$ cat src/rtl/riscv_dmem_arbiter.sv
// Two-master arbiter for the single data-memory port.
// The processor (P) normally wins. A bounded-wait counter forces a slot
// for the debug/loader master (D), and out-of-window accesses are answered
// with an error instead of touching memory.
module riscv_dmem_arbiter #(
  parameter logic [31:0] DATA_START_ADDRESS = 32'h00800000,
  parameter int          DATA_BRAMS         = 2,
  parameter int          MAX_WAIT           = 4
) (
  input  logic        clk,
  input  logic        rst_n,

  input  logic        p_req_i,
  input  logic        p_we_i,
  input  logic [31:0] p_addr_i,
  input  logic [31:0] p_wdata_i,
  output logic        p_gnt_o,
  output logic        p_rvalid_o,
  output logic [31:0] p_rdata_o,
  output logic        p_err_o,

  input  logic        d_req_i,
  input  logic        d_we_i,
  input  logic [31:0] d_addr_i,
  input  logic [31:0] d_wdata_i,
  output logic        d_gnt_o,
  output logic        d_rvalid_o,
  output logic [31:0] d_rdata_o,
  output logic        d_err_o,

  output logic [31:0] mem_addr_o,
  output logic        mem_we_o,
  output logic [31:0] mem_wdata_o,
  input  logic [31:0] mem_rdata_i
);

  // Lowest address bit that selects the data window.
  localparam int         WinLsb  = 11 + DATA_BRAMS;
  localparam logic [3:0] MaxWait = 4'(MAX_WAIT);

  typedef enum logic {
    OwnerP = 1'b0,
    OwnerD = 1'b1
  } owner_e;

  logic       pGnt;
  logic       dGnt;
  logic       anyGnt;
  logic       forceD;
  logic       winWe;
  logic       winInWindow;
  logic       pInWindow;
  logic       dInWindow;

  logic [3:0] waitCnt_q, waitCnt_d;
  logic       respValid_q, respValid_d;
  owner_e     respOwner_q, respOwner_d;
  logic       respErr_q, respErr_d;
  logic       respIsRead_q, respIsRead_d;

  // Window decode for both requesters.
  assign pInWindow = (p_addr_i[31:WinLsb] == DATA_START_ADDRESS[31:WinLsb]);
  assign dInWindow = (d_addr_i[31:WinLsb] == DATA_START_ADDRESS[31:WinLsb]);

  // Grant selection: P has priority until D has waited MAX_WAIT cycles. Both grants are held low in reset.
  always_comb begin
    forceD = (waitCnt_q == MaxWait);
    pGnt   = rst_n & p_req_i & ~(d_req_i & forceD);
    dGnt   = rst_n & d_req_i & (~p_req_i | forceD);
    anyGnt = pGnt | dGnt;
  end

  assign p_gnt_o = pGnt;
  assign d_gnt_o = dGnt;

  // Memory mux: follow D only while D holds the grant, otherwise follow P.
  always_comb begin
    mem_addr_o  = p_addr_i;
    mem_wdata_o = p_wdata_i;
    winWe       = p_we_i;
    winInWindow = pInWindow;
    if (dGnt) begin
      mem_addr_o  = d_addr_i;
      mem_wdata_o = d_wdata_i;
      winWe       = d_we_i;
      winInWindow = dInWindow;
    end
    mem_we_o = winWe & winInWindow & anyGnt;
  end

  // Next state for the wait counter and the response stage.
  always_comb begin
    waitCnt_d = waitCnt_q;
    if (dGnt) begin
      waitCnt_d = 4'd0;
    end else if (d_req_i && (waitCnt_q != MaxWait)) begin
      waitCnt_d = waitCnt_q + 4'd1;
    end

    respValid_d  = anyGnt;
    respOwner_d  = dGnt ? OwnerD : OwnerP;
    respErr_d    = anyGnt & ~winInWindow;
    respIsRead_d = anyGnt & ~winWe;
  end

  // State registers; an asynchronous reset drops any response in flight.
  always_ff @(posedge clk or negedge rst_n) begin
    if (!rst_n) begin
      waitCnt_q    <= 4'd0;
      respValid_q  <= 1'b0;
      respOwner_q  <= OwnerP;
      respErr_q    <= 1'b0;
      respIsRead_q <= 1'b0;
    end else begin
      waitCnt_q    <= waitCnt_d;
      respValid_q  <= respValid_d;
      respOwner_q  <= respOwner_d;
      respErr_q    <= respErr_d;
      respIsRead_q <= respIsRead_d;
    end
  end

  // Route the response to its owner. Writes and errors return zero data.
  always_comb begin
    p_rvalid_o = respValid_q & (respOwner_q == OwnerP);
    d_rvalid_o = respValid_q & (respOwner_q == OwnerD);
    p_err_o    = p_rvalid_o & respErr_q;
    d_err_o    = d_rvalid_o & respErr_q;
    p_rdata_o  = (p_rvalid_o && respIsRead_q && !respErr_q) ? mem_rdata_i : 32'd0;
    d_rdata_o  = (d_rvalid_o && respIsRead_q && !respErr_q) ? mem_rdata_i : 32'd0;
  end

endmodule

$ cat config.mk
export PLATFORM = ihp-sg13g2
export DESIGN_NAME = riscv_dmem_arbiter
export DESIGN_NICKNAME = d
export VERILOG_FILES = /design/src/rtl/riscv_dmem_arbiter.sv
export SDC_FILE = /design/constraint.sdc
export NUM_CORES = 1
export LEC_CHECK = 0
export BUFFER_PORTS_ARGS = -buffer_cell sg13g2_buf_2
export CAP_MARGIN = 25
export CORE_UTILIZATION = 25
export DETAILED_ROUTE_END_ITERATION = 10
export HOLD_SLACK_MARGIN = 0.05
export PLACE_DENSITY = 0.8
export RECOVER_POWER = 50
export SETUP_SLACK_MARGIN = 0.15
export SYNTH_ARGS = -nofsm -noshare
export SYNTH_HDL_FRONTEND = slang
export SYNTH_SLANG_ARGS = --single-unit
$ cat constraint.sdc
create_clock -name clk -period 1.1 [get_ports clk]
set_input_delay 0.165 -clock clk [delete_from_list [all_inputs] [get_ports clk]]
set_output_delay 0.165 -clock clk [all_outputs]
set_load 0.005 [all_outputs]
==> run_results.csv, run 1 <==
group,metric,value,unit
status,status,"finished, violations left",
status,failed_checks,"setup timing",
critical_path,arrival,1230,ps
sta,tightest_slew,239.9,ps
power,pwr-share-seq,0.296,
grt,grt_max_degree,9,
clock_tree,clock_path_buffers,2,
critical_path,r2r_slack,-160,ps
sta,skew,1.184,ps
power,share_comb_of_total_power,0.607,
cells_and_area,final_layout_size_suffix_gt1_frac,0.6401,
route,avgRoutedWirePerCell,29.45,um
synth,synth_cell_types,29,
die,core_area,11380,um^2
critical_path,r2r_cells,10,
placement,gp_congestion,0.6234,
placement,io_buffers,300,
critical_path,path_max_fanout,8,
route,initialDrtViolationCount,104,
power,p_sw_frac,0.2652,
synth,yosys_warnings,1,
clock_tree,h-tree-depth,1,
sta,maxSlewHeadroom,0.9043,
critical_path,cp-end-kind,"output port",
synth,synth.largest_area_cell,"mux2_1",
sta,setup_viol,125,
power,irDropWorstVdd,3.459,mV
synth,avgSynthCellArea,14.53,um^2
clock_tree,cts_root_buf,"buf_4",
sta,fin_crit_sh,1.264,
min_path,hold_depth,3,
grt,grt_overflow,0,
power,power_density,258.7,nW/um^2
clock_tree,clk_latency,160,ps
die,die_y,142.8,um
sta,fmax,0.7192,GHz
die,taps,0,
power,power_frac_clock,0.098,
synth,synth_cells,200,
power,power.total,0.001771,W
route,routed_wirelength,16610,um
power,switchingPower,0.0004697,W
critical_path,slowest_stage,"or4_1",
cells_and_area,final_cell_mix,"303 x buf_2, 67 x and2_1, 56 x mux2_1",
critical_path,worst_path_largest_cell_delay,200,ps
route,vias,2696,
sta,final.setup.worst_slack,-290.4,ps
sta,hold_violations,0,
critical_path,worstPathRequired,940,ps
critical_path,crit_chain,"inv_4 > or4_1 > a21o_2 > inv_8 > buf_8 > buf_1 > mux2_2 > buf_2",
clock_tree,cts.sinks,8,
clock_tree,path_clk_slew,40,ps
route,drtPass1Iterations,4,
cells_and_area,syn_to_final_growth,135.5,%
min_path,hp-start,"d_we_i",
synth,netlist_area,2907,um^2
grt,groute.usage.overall,0.09949,
critical_path,critical_path_class,"flop to output port",
placement,pre_cts_ws,-155.0,ps
cells_and_area,final_nets,731,
power,p_leak,364.1,nW
min_path,hold_path_class,"input port to flop",
clock_tree,cts_tree,"done",
clock_tree,cts_hold_buf,0,
clock_tree,numCtsBuffers,3,
critical_path,r2r-end,"respIsRead_q$_DFF_PN0_",
die,ios,301,
synth,synthesis.nets,366,
sta,slew_violations,0,
run,max_cap_violations,0,
route,ant_nets,0,
die,rows,28,
sta,finalCriticalPeriod,1390,ps
synth,synth_area_leaders,"mux2_1 35%, and2_1 21%, dfrbpq_1 13%",
sta,rsz0062_at_grt,"true",
route,drcViolationCount,0,
synth,yosysSeqAreaShare,0.1348,
grt,grt_pass1_vias,2910,
sta,fanout_violations,0,
power,p_int,0.001301,W
critical_path,cp-start-kind,"flop",
die,die-area,20400,um^2
synth,synthDominantCellAreaShare,0.3496,
grt,grt_pass1_wl,22330,um
cells_and_area,antennaDiodeCount,0,
die,die_w,142.8,um
cells_and_area,final_common_cell,"buf_2",
route,via_per_inst,4.780,
die,initial_utilization,0.2554,
grt,grt_antenna_before_repair,0,
placement,dp_hpwl,14220,um
sta,setup_tns,-19070,ps
synth,synth-seq-cells,8,
min_path,min_to,"respIsRead_q$_DFF_PN0_",
critical_path,r2r_start,"waitCnt_q[2]$_DFFE_PN0P_",
[synth_stat cells]
cell type,n
buf_8,6
inv_1,3
inv_8,1
nand2b_1,4
mux2_2,9
xor2_1,1
inv_4,1
a21oi_1,1
and2_1,67
xnor2_1,1
buf_1,6
or2_1,1
or4_1,3
nor2_1,5
a21o_2,1
or3_2,1
dfrbpq_1,8
nor4_1,6
nand4_1,1
and4_1,1
nand3_1,3
and4_2,1
nor3_1,4
buf_16,1
nor2b_1,1
nand2_1,2
a21o_1,1
mux2_1,56
o21ai_1,4
[worst max-delay path by stage]
| stage | depth (start not counted) | endpoint | from |
|---|---|---|---|
| 6_report | 8 | mem_addr_o[20] | waitCnt_q[2]$_DFFE_PN0P_ |
| 3_5_place_dp | 8 | mem_wdata_o[20] | waitCnt_q[2]$_DFFE_PN0P_ |
| 3_3_place_gp | 7 | mem_we_o | d_addr_i[26] |
| 2_1_floorplan | 5 | mem_addr_o[17] | waitCnt_q[0]$_DFFE_PN0P_ |
| 5_1_grt | 8 | mem_wdata_o[20] | waitCnt_q[2]$_DFFE_PN0P_ |
| 4_1_cts | 8 | mem_addr_o[17] | waitCnt_q[2]$_DFFE_PN0P_ |
[cell type report]
cell class / count / area [um^2]
fill: 609 / 4534
timing repair buffer: 373 / 4095
multi-input combinational: 174 / 2257
sequential: 8 / 397.4
clock buffer: 4 / 50.80
inverter: 5 / 45.36
[flip-flops by register name, indices dropped and copies added (netlist names)]
| name | flops |
|---|---|
| respIsRead_q | 1 |
| respErr_q | 1 |
| respOwner_q | 1 |
| waitCnt_q | 4 |
| respValid_q | 1 |
[metal layers]
layer   global-route usage  wire, um
Metal3              0.1452      6547
Metal5                   0         2
Metal2              0.2668      9840
Metal4                   0       218
[stage by stage]
step	instances	utilization	area (um^2)	hold slack (ps)
final	564	0.6016	6846	223.2
after global routing	564	0.6016	6846	220.7
after CTS	553	0.5765	6561	218.8
after detailed placement	537	0.5212	5931	331.3
after global placement	537	0.5212	5931	323.2
after floorplan	200	-	2910	246.3
[repair_timing]
item / CTS / global route
hold endpoints to repair: 0 / 0
resized for setup: 44 / 21
setup buffers: 12 / 11
endpoints found under the setup margin: 137 / 137
pin swaps: 50 / 17
[power by group through the flow]
stage               logic, W  registers (W)  clock network [W]
floorplan           0.000385       0.000527                  0
global placement    0.000874       0.000524                  0
detailed placement  0.000903       0.000526                  0
CTS                 0.000995       0.000523           0.000177
global route         0.00115       0.000529           0.000192
finish               0.00107       0.000524           0.000173
[worst max-delay path, delay by kind of cell, from the launching register on]
| kind | cells | cell delay, ps |
|---|---|---|
| AND/OR/NAND/NOR | 1 | 200 |
| flip-flops | 1 | 190 |
| multiplexers | 1 | 170 |
| buffers and inverters | 5 | 320 |
| AO/OA/AOI/OAI | 1 | 170 |
[kinds of logic (layout without fill, tap and decap cells)]
logic type / count (synthesis) / count (layout) / share of synthesized area
simple gates: 100 / 100 / 0.3240
mux: 65 / 65 / 0.4114
buf+inv: 18 / 382 / 0.09488
flops: 8 / 8 / 0.1348
compound gates: 7 / 7 / 0.02497
xor+xnor: 2 / 2 / 0.009988
No activity file was read; power rests on OpenSTA's default activity.
==> run 2, diff against run 1 <==
--- a/config.mk
+++ b/config.mk
@@ -10,7 +10,7 @@
 export CORE_UTILIZATION = 25
 export DETAILED_ROUTE_END_ITERATION = 10
 export HOLD_SLACK_MARGIN = 0.05
-export PLACE_DENSITY = 0.8
+export PLACE_DENSITY_LB_ADDON = 0.05
 export RECOVER_POWER = 50
 export SETUP_SLACK_MARGIN = 0.15
 export SYNTH_ARGS = -nofsm -noshare
==> run 2 against run 1 <==
Largest power group unchanged. Core utilization shrank 2.8 points. Highest routed layer is now Metal4. Clock power is essentially flat. Final cell count shrank 2.1%. Sequential cell count is the same. Register-to-register slack gained 120 ps. Clock-buffer cell count is the same. Worst hold slack lost 3.9 ps. Power shrank 4.9%. Clock skew shrank 0.63 ps. The run still ends with setup timing unresolved. Routed wire length shrank 0.79%.
==> run_results.csv, run 2 (same netlist as run 1, synthesis figures left out) <==
group,metric,value,unit
clock_tree,cts.sinks,8,
power,power.total,0.001685,W
route,vias,2665,
sta,final.setup.worst_slack,-264.3,ps
route,drcViolationCount,0,
die,die_y,142.8,um
min_path,hold_path_class,"input port to flop",
clock_tree,path_clk_slew,40,ps
critical_path,critical_path_class,"flop to output port",
power,pwr-share-seq,0.310,
cells_and_area,final_cell_mix,"303 x buf_2, 67 x and2_1, 56 x mux2_1",
status,failed_checks,"setup timing",
sta,maxSlewHeadroom,0.8867,
clock_tree,clock_path_buffers,2,
route,drtPass1Iterations,4,
route,avgRoutedWirePerCell,29.85,um
route,wirelength_metal2,8276,um
route,ant_nets,0,
critical_path,path_max_fanout,8,
clock_tree,cts_tree,"done",
die,ios,301,
cells_and_area,final_nets,719,
grt,grt_pass1_vias,2854,
power,irDropWorstVdd,2.065,mV
cells_and_area,syn_to_final_growth,124.5,%
placement,gp_congestion,0.6507,
sta,skew,0.5589,ps
route,initialDrtViolationCount,147,
sta,slew_violations,0,
power,share_comb_of_total_power,0.586,
critical_path,crit_family,"buffers and inverters",
die,rows,28,
critical_path,cp-end-kind,"output port",
route,routed_wirelength,16480,um
placement,io_buffers,300,
critical_path,crit_chain,"or4_1 > a21o_2 > inv_8 > buf_8 > buf_2 > mux2_1 > buf_2",
clock_tree,clk_latency,160,ps
cells_and_area,antennaDiodeCount,0,
sta,finalCriticalPeriod,1364,ps
sta,setup_tns,-15720,ps
critical_path,path_common_cell,"buf_2",
grt,grt_antenna_before_repair,0,
grt,grt_max_degree,9,
power,p_leak,371.3,nW
die,core_area,11380,um^2
critical_path,worst_path_largest_cell_delay,220,ps
cells_and_area,top_register,"waitCnt_q",
die,die-area,20400,um^2
clock_tree,cts_root_buf,"buf_4",
cells_and_area,fin_area,6525,um^2
sta,hold_violations,0,
sta,fin_crit_sh,1.240,
critical_path,crit_buf_inv,4,
sta,tightest_slew,284.2,ps
route,via_per_inst,4.828,
grt,grt_pass1_wl,22310,um
sta,setup_viol,79,
critical_path,worstPathRequired,940,ps
grt,grt_overflow,0,
route,wl_metal3,7765,um
run,max_cap_violations,0,
sta,fmax,0.7330,GHz
status,status,"finished, violations left",
sta,fanout_violations,0,
critical_path,cp-start-kind,"flop",
placement,post_dp_cell_area,5862,um^2
die,taps,0,
grt,groute.usage.overall,0.1013,
clock_tree,numCtsBuffers,3,
power,switchingPower,0.0004472,W
critical_path,slowest_stage,"or4_1",
critical_path,arrival,1200,ps
power,p_sw_frac,0.2655,
clock_tree,h-tree-depth,1,
placement,post-place-cells,536,
route,metal4WireLength,434,um
cells_and_area,largest_reg_flops,4,
cells_and_area,final_cells,552,
power,power_frac_clock,0.104,
placement,dp_hpwl,14540,um
power,p_int,0.001237,W
cells_and_area,final_layout_size_suffix_gt1_frac,0.6359,
die,die_w,142.8,um
die,initial_utilization,0.2554,
sta,rsz0062_at_grt,"true",
power,power_density,258.2,nW/um^2
cells_and_area,final_common_cell,"buf_2",
==> run 2: power groups by stage <==
stage	Combinational, W	Clock [W]	Sequential (W)
detailed placement	0.000873	0	0.000525
global placement	0.000866	0	0.000523
global route	0.00106	0.000191	0.000526
CTS	0.000958	0.000178	0.000522
floorplan	0.000385	0	0.000527
finish	0.000987	0.000175	0.000522
==> run 2: worst min-delay path, delay by kind of cell <==
family / cells / cell delay (ps)
buffers and inverters: 1 / 60
muxes: 1 / 100
and+or+nand+nor: 1 / 30
==> run 2: path summary, 6_finish.rpt <==
| path | from | to | slack (ps) | cells past startpoint |
|---|---|---|---|---|
| worst max-delay path | waitCnt_q[1]$_DFFE_PN0P_ | mem_addr_o[21] | -260 | 7 |
| worst min register to register | waitCnt_q[3]$_DFFE_PN0P_ | waitCnt_q[3]$_DFFE_PN0P_ | 340 | 2 |
| min in group asynchronous | rst_n | respErr_q$_DFF_PN0_ | 520 | 3 |
| worst min-delay path | d_we_i | respIsRead_q$_DFF_PN0_ | 220 | 3 |
| max in group asynchronous | rst_n | waitCnt_q[3]$_DFFE_PN0P_ | 560 | 3 |
| worst max register to register | waitCnt_q[1]$_DFFE_PN0P_ | respIsRead_q$_DFF_PN0_ | -40 | 7 |
==> run 2: cell type report <==
cell class	instances	area (um^2)
timing repair buffer	361	3781
clock buffer	4	50.80
inverter	5	45.36
multi-input combinational	174	2250
fill	644	4855
sequential	8	397.4
==> run 2: routing by layer <==
| layer | vias up | global-route usage | part of all wire |
|---|---|---|---|
| Metal5 | - | 0 | 0 |
| Metal4 | 0 | 0.005473 | 0.026 |
| Metal2 | 1214 | 0.2470 | 0.50 |
| Metal3 | 48 | 0.1628 | 0.47 |
| Metal1 | 1403 | - | - |
==> run 2: stage by stage <==
step                      setup WS (ps)    util  hold slack (ps)
after global placement           -141.5  0.5151            328.1
after CTS                        -279.7  0.5639            217.1
after global routing             -315.0  0.5733            223.8
final                            -264.3  0.5733            219.3
after detailed placement         -164.5  0.5151            319.8
after floorplan                   57.86       -            246.3
==> run 2: timing repair <==
action,CTS,global route
hold endpoints to repair,0,0
pin swaps,66,2
setup buffers,8,4
hold buffers,0,0
endpoints found under the setup margin,136,138
resized for setup,47,8
cloned,0,0
==> run 3, diff against run 2 <==
--- a/config.mk
+++ b/config.mk
@@ -12,6 +12,7 @@
 export HOLD_SLACK_MARGIN = 0.05
 export PLACE_DENSITY_LB_ADDON = 0.05
 export RECOVER_POWER = 50
+export REMOVE_ABC_BUFFERS = 1
 export SETUP_SLACK_MARGIN = 0.15
 export SYNTH_ARGS = -nofsm -noshare
 export SYNTH_HDL_FRONTEND = slang
==> run 3 against run 2 <==
The flow still finishes with violations (setup timing). Design area grew 3.8%. Via count shrank 1.2%. Critical path depth grew 1. Worst setup slack lost 43 ps. Power grew 0.76%. First-iteration DRC count shrank 11%. Worst hold slack lost 6.1 ps. Global-route usage shrank 0.37 points. Critical path type unchanged.
==> run_results.csv, run 3 (same netlist as run 1, synthesis figures left out) <==
group,metric,value,unit
status,status,"finished, violations left",
status,failed_checks,"setup timing",
die,die_w,142.8,um
sta,setup_viol,104,
route,via_per_inst,4.710,
route,drcViolationCount,0,
critical_path,crit_chain,"or4_1 > a21o_2 > inv_8 > buf_16 > buf_16 > buf_16 > mux2_2 > buf_8",
route,initialDrtViolationCount,131,
clock_tree,path_clk_slew,30,ps
die,die-area,20400,um^2
critical_path,r2r_start,"waitCnt_q[0]$_DFFE_PN0P_",
placement,io_buffers,300,
placement,gp_congestion,0.6543,
route,avgRoutedWirePerCell,28.99,um
grt,groute.usage.overall,0.09764,
die,taps,0,
cells_and_area,top_register,"waitCnt_q",
critical_path,critical_path_class,"flop to output port",
cells_and_area,final_nets,727,
sta,finalCriticalPeriod,1408,ps
placement,post_dp_cell_area,5929,um^2
die,die_y,142.8,um
critical_path,path_common_cell,"buf_16",
critical_path,cp-start-kind,"flop",
power,p_leak,360.7,nW
critical_path,r2r_slack,-100,ps
route,routed_wirelength,16210,um
critical_path,worst_path_largest_cell_delay,220,ps
cells_and_area,final_cell_mix,"303 x buf_2, 67 x and2_1, 56 x mux2_1",
cells_and_area,final_core_util,0.5950,
sta,fanout_violations,0,
die,rows,28,
min_path,min_to,"respIsRead_q$_DFF_PN0_",
critical_path,r2r_cells,7,
min_path,hp-start,"d_we_i",
critical_path,cp-end-kind,"output port",
power,power_density,250.7,nW/um^2
sta,slew_violations,0,
min_path,hold_depth,3,
route,vias,2633,
grt,grt_overflow,0,
critical_path,arrival,1240,ps
critical_path,worstPathRequired,940,ps
clock_tree,numCtsBuffers,3,
grt,grt_max_degree,9,
sta,fmax,0.7104,GHz
clock_tree,cts.sinks,8,
critical_path,r2r-end,"respIsRead_q$_DFF_PN0_",
sta,skew,1.616,ps
sta,final.setup.worst_slack,-307.6,ps
cells_and_area,final_layout_size_suffix_gt1_frac,0.6386,
die,initial_utilization,0.2554,
grt,grt_pass1_vias,2877,
sta,tightest_slew,228.0,ps
cells_and_area,largest_reg_flops,4,
cells_and_area,final_common_cell,"buf_2",
cells_and_area,syn_to_final_growth,133.0,%
clock_tree,cts_tree,"done",
critical_path,path_max_fanout,8,
cells_and_area,fin_area,6771,um^2
min_path,hold_path_class,"input port to flop",
grt,grt_pass1_wl,21920,um
die,core_area,11380,um^2
grt,grt_antenna_before_repair,0,
clock_tree,clock_path_buffers,2,
power,irDropWorstVdd,2.554,mV
route,ant_nets,0,
clock_tree,cts_root_buf,"buf_4",
placement,pre_cts_ws,-381.8,ps
placement,dp_hpwl,14410,um
clock_tree,clk_latency,160,ps
sta,rsz0062_at_grt,"true",
sta,fin_crit_sh,1.280,
run,max_cap_violations,0,
route,drtPass1Iterations,4,
sta,hold_violations,0,
clock_tree,h-tree-depth,1,
cells_and_area,antennaDiodeCount,0,
sta,maxSlewHeadroom,0.9091,
critical_path,slowest_stage,"or4_1",
die,ios,301,
-- run 3: cell types whose count changed in the layout (fill, tap and decap cells not counted), sizes merged --
cell	delta
buf	+7
-- run 3: what timing repair did --
| action | 4_1_cts | 5_1_grt |
|---|---|---|
| gates resized for setup | 46 | 17 |
| setup buffers | 12 | 6 |
| setup endpoints to repair | 137 | 137 |
| pin swaps | 37 | 28 |
| hold buffers | 0 | 0 |
-- run 3: area by class of cell --
class,count,area [um^2]
clock buffer,3,43.55
sequential,8,397.4
timing repair buffer,369,4030
multi-input combinational,174,2255
inverter,5,45.36
fill,643,4609
-- run 3: worst max path at each step --
stage,to,cells after the start,slack (ps),from
floorplan,p_rdata_o[0],3,-350,respErr_q$_DFF_PN0_
global placement,mem_we_o,7,-150,d_addr_i[26]
detailed placement,mem_addr_o[12],9,-380,waitCnt_q[2]$_DFFE_PN0P_
CTS,mem_wdata_o[31],8,-330,waitCnt_q[0]$_DFFE_PN0P_
global route,mem_addr_o[12],8,-380,waitCnt_q[0]$_DFFE_PN0P_
finish,mem_wdata_o[31],8,-310,waitCnt_q[0]$_DFFE_PN0P_
-- run 3: routing by layer --
layer	track usage	up-vias	wire length, um
Metal5	0	-	0
Metal1	-	1418	-
Metal4	0	0	237
Metal2	0.2397	1180	8474
Metal3	0.1596	35	7495
-- run 3: worst max-delay path, delay by kind of cell, from the launching register on --
| family | cells | cell delay, ps |
|---|---|---|
| buffers and inverters | 5 | 330 |
| and+or+nand+nor | 1 | 220 |
| DFF | 1 | 180 |
| AOI/OAI and AO/OA | 1 | 170 |
| muxes | 1 | 170 |
-- run 3: where the power goes --
part	internal (W)	switching, W
Sequential	0.000495	0.0000239
Combinational	0.000661	0.000355
Clock	0.0000995	0.0000623
-- run 3: metrics by stage --
stage	std cells	hold slack (ps)	power [W]	setup TNS, ps
after floorplan	187	246.2	0.0008547	-16700
after global placement	537	323.5	0.001403	-6146
after detailed placement	538	331.4	0.001409	-13450
after CTS	553	210.5	0.001651	-19860
after global routing	559	222.8	0.001795	-27900
final	559	213.2	0.001697	-19390
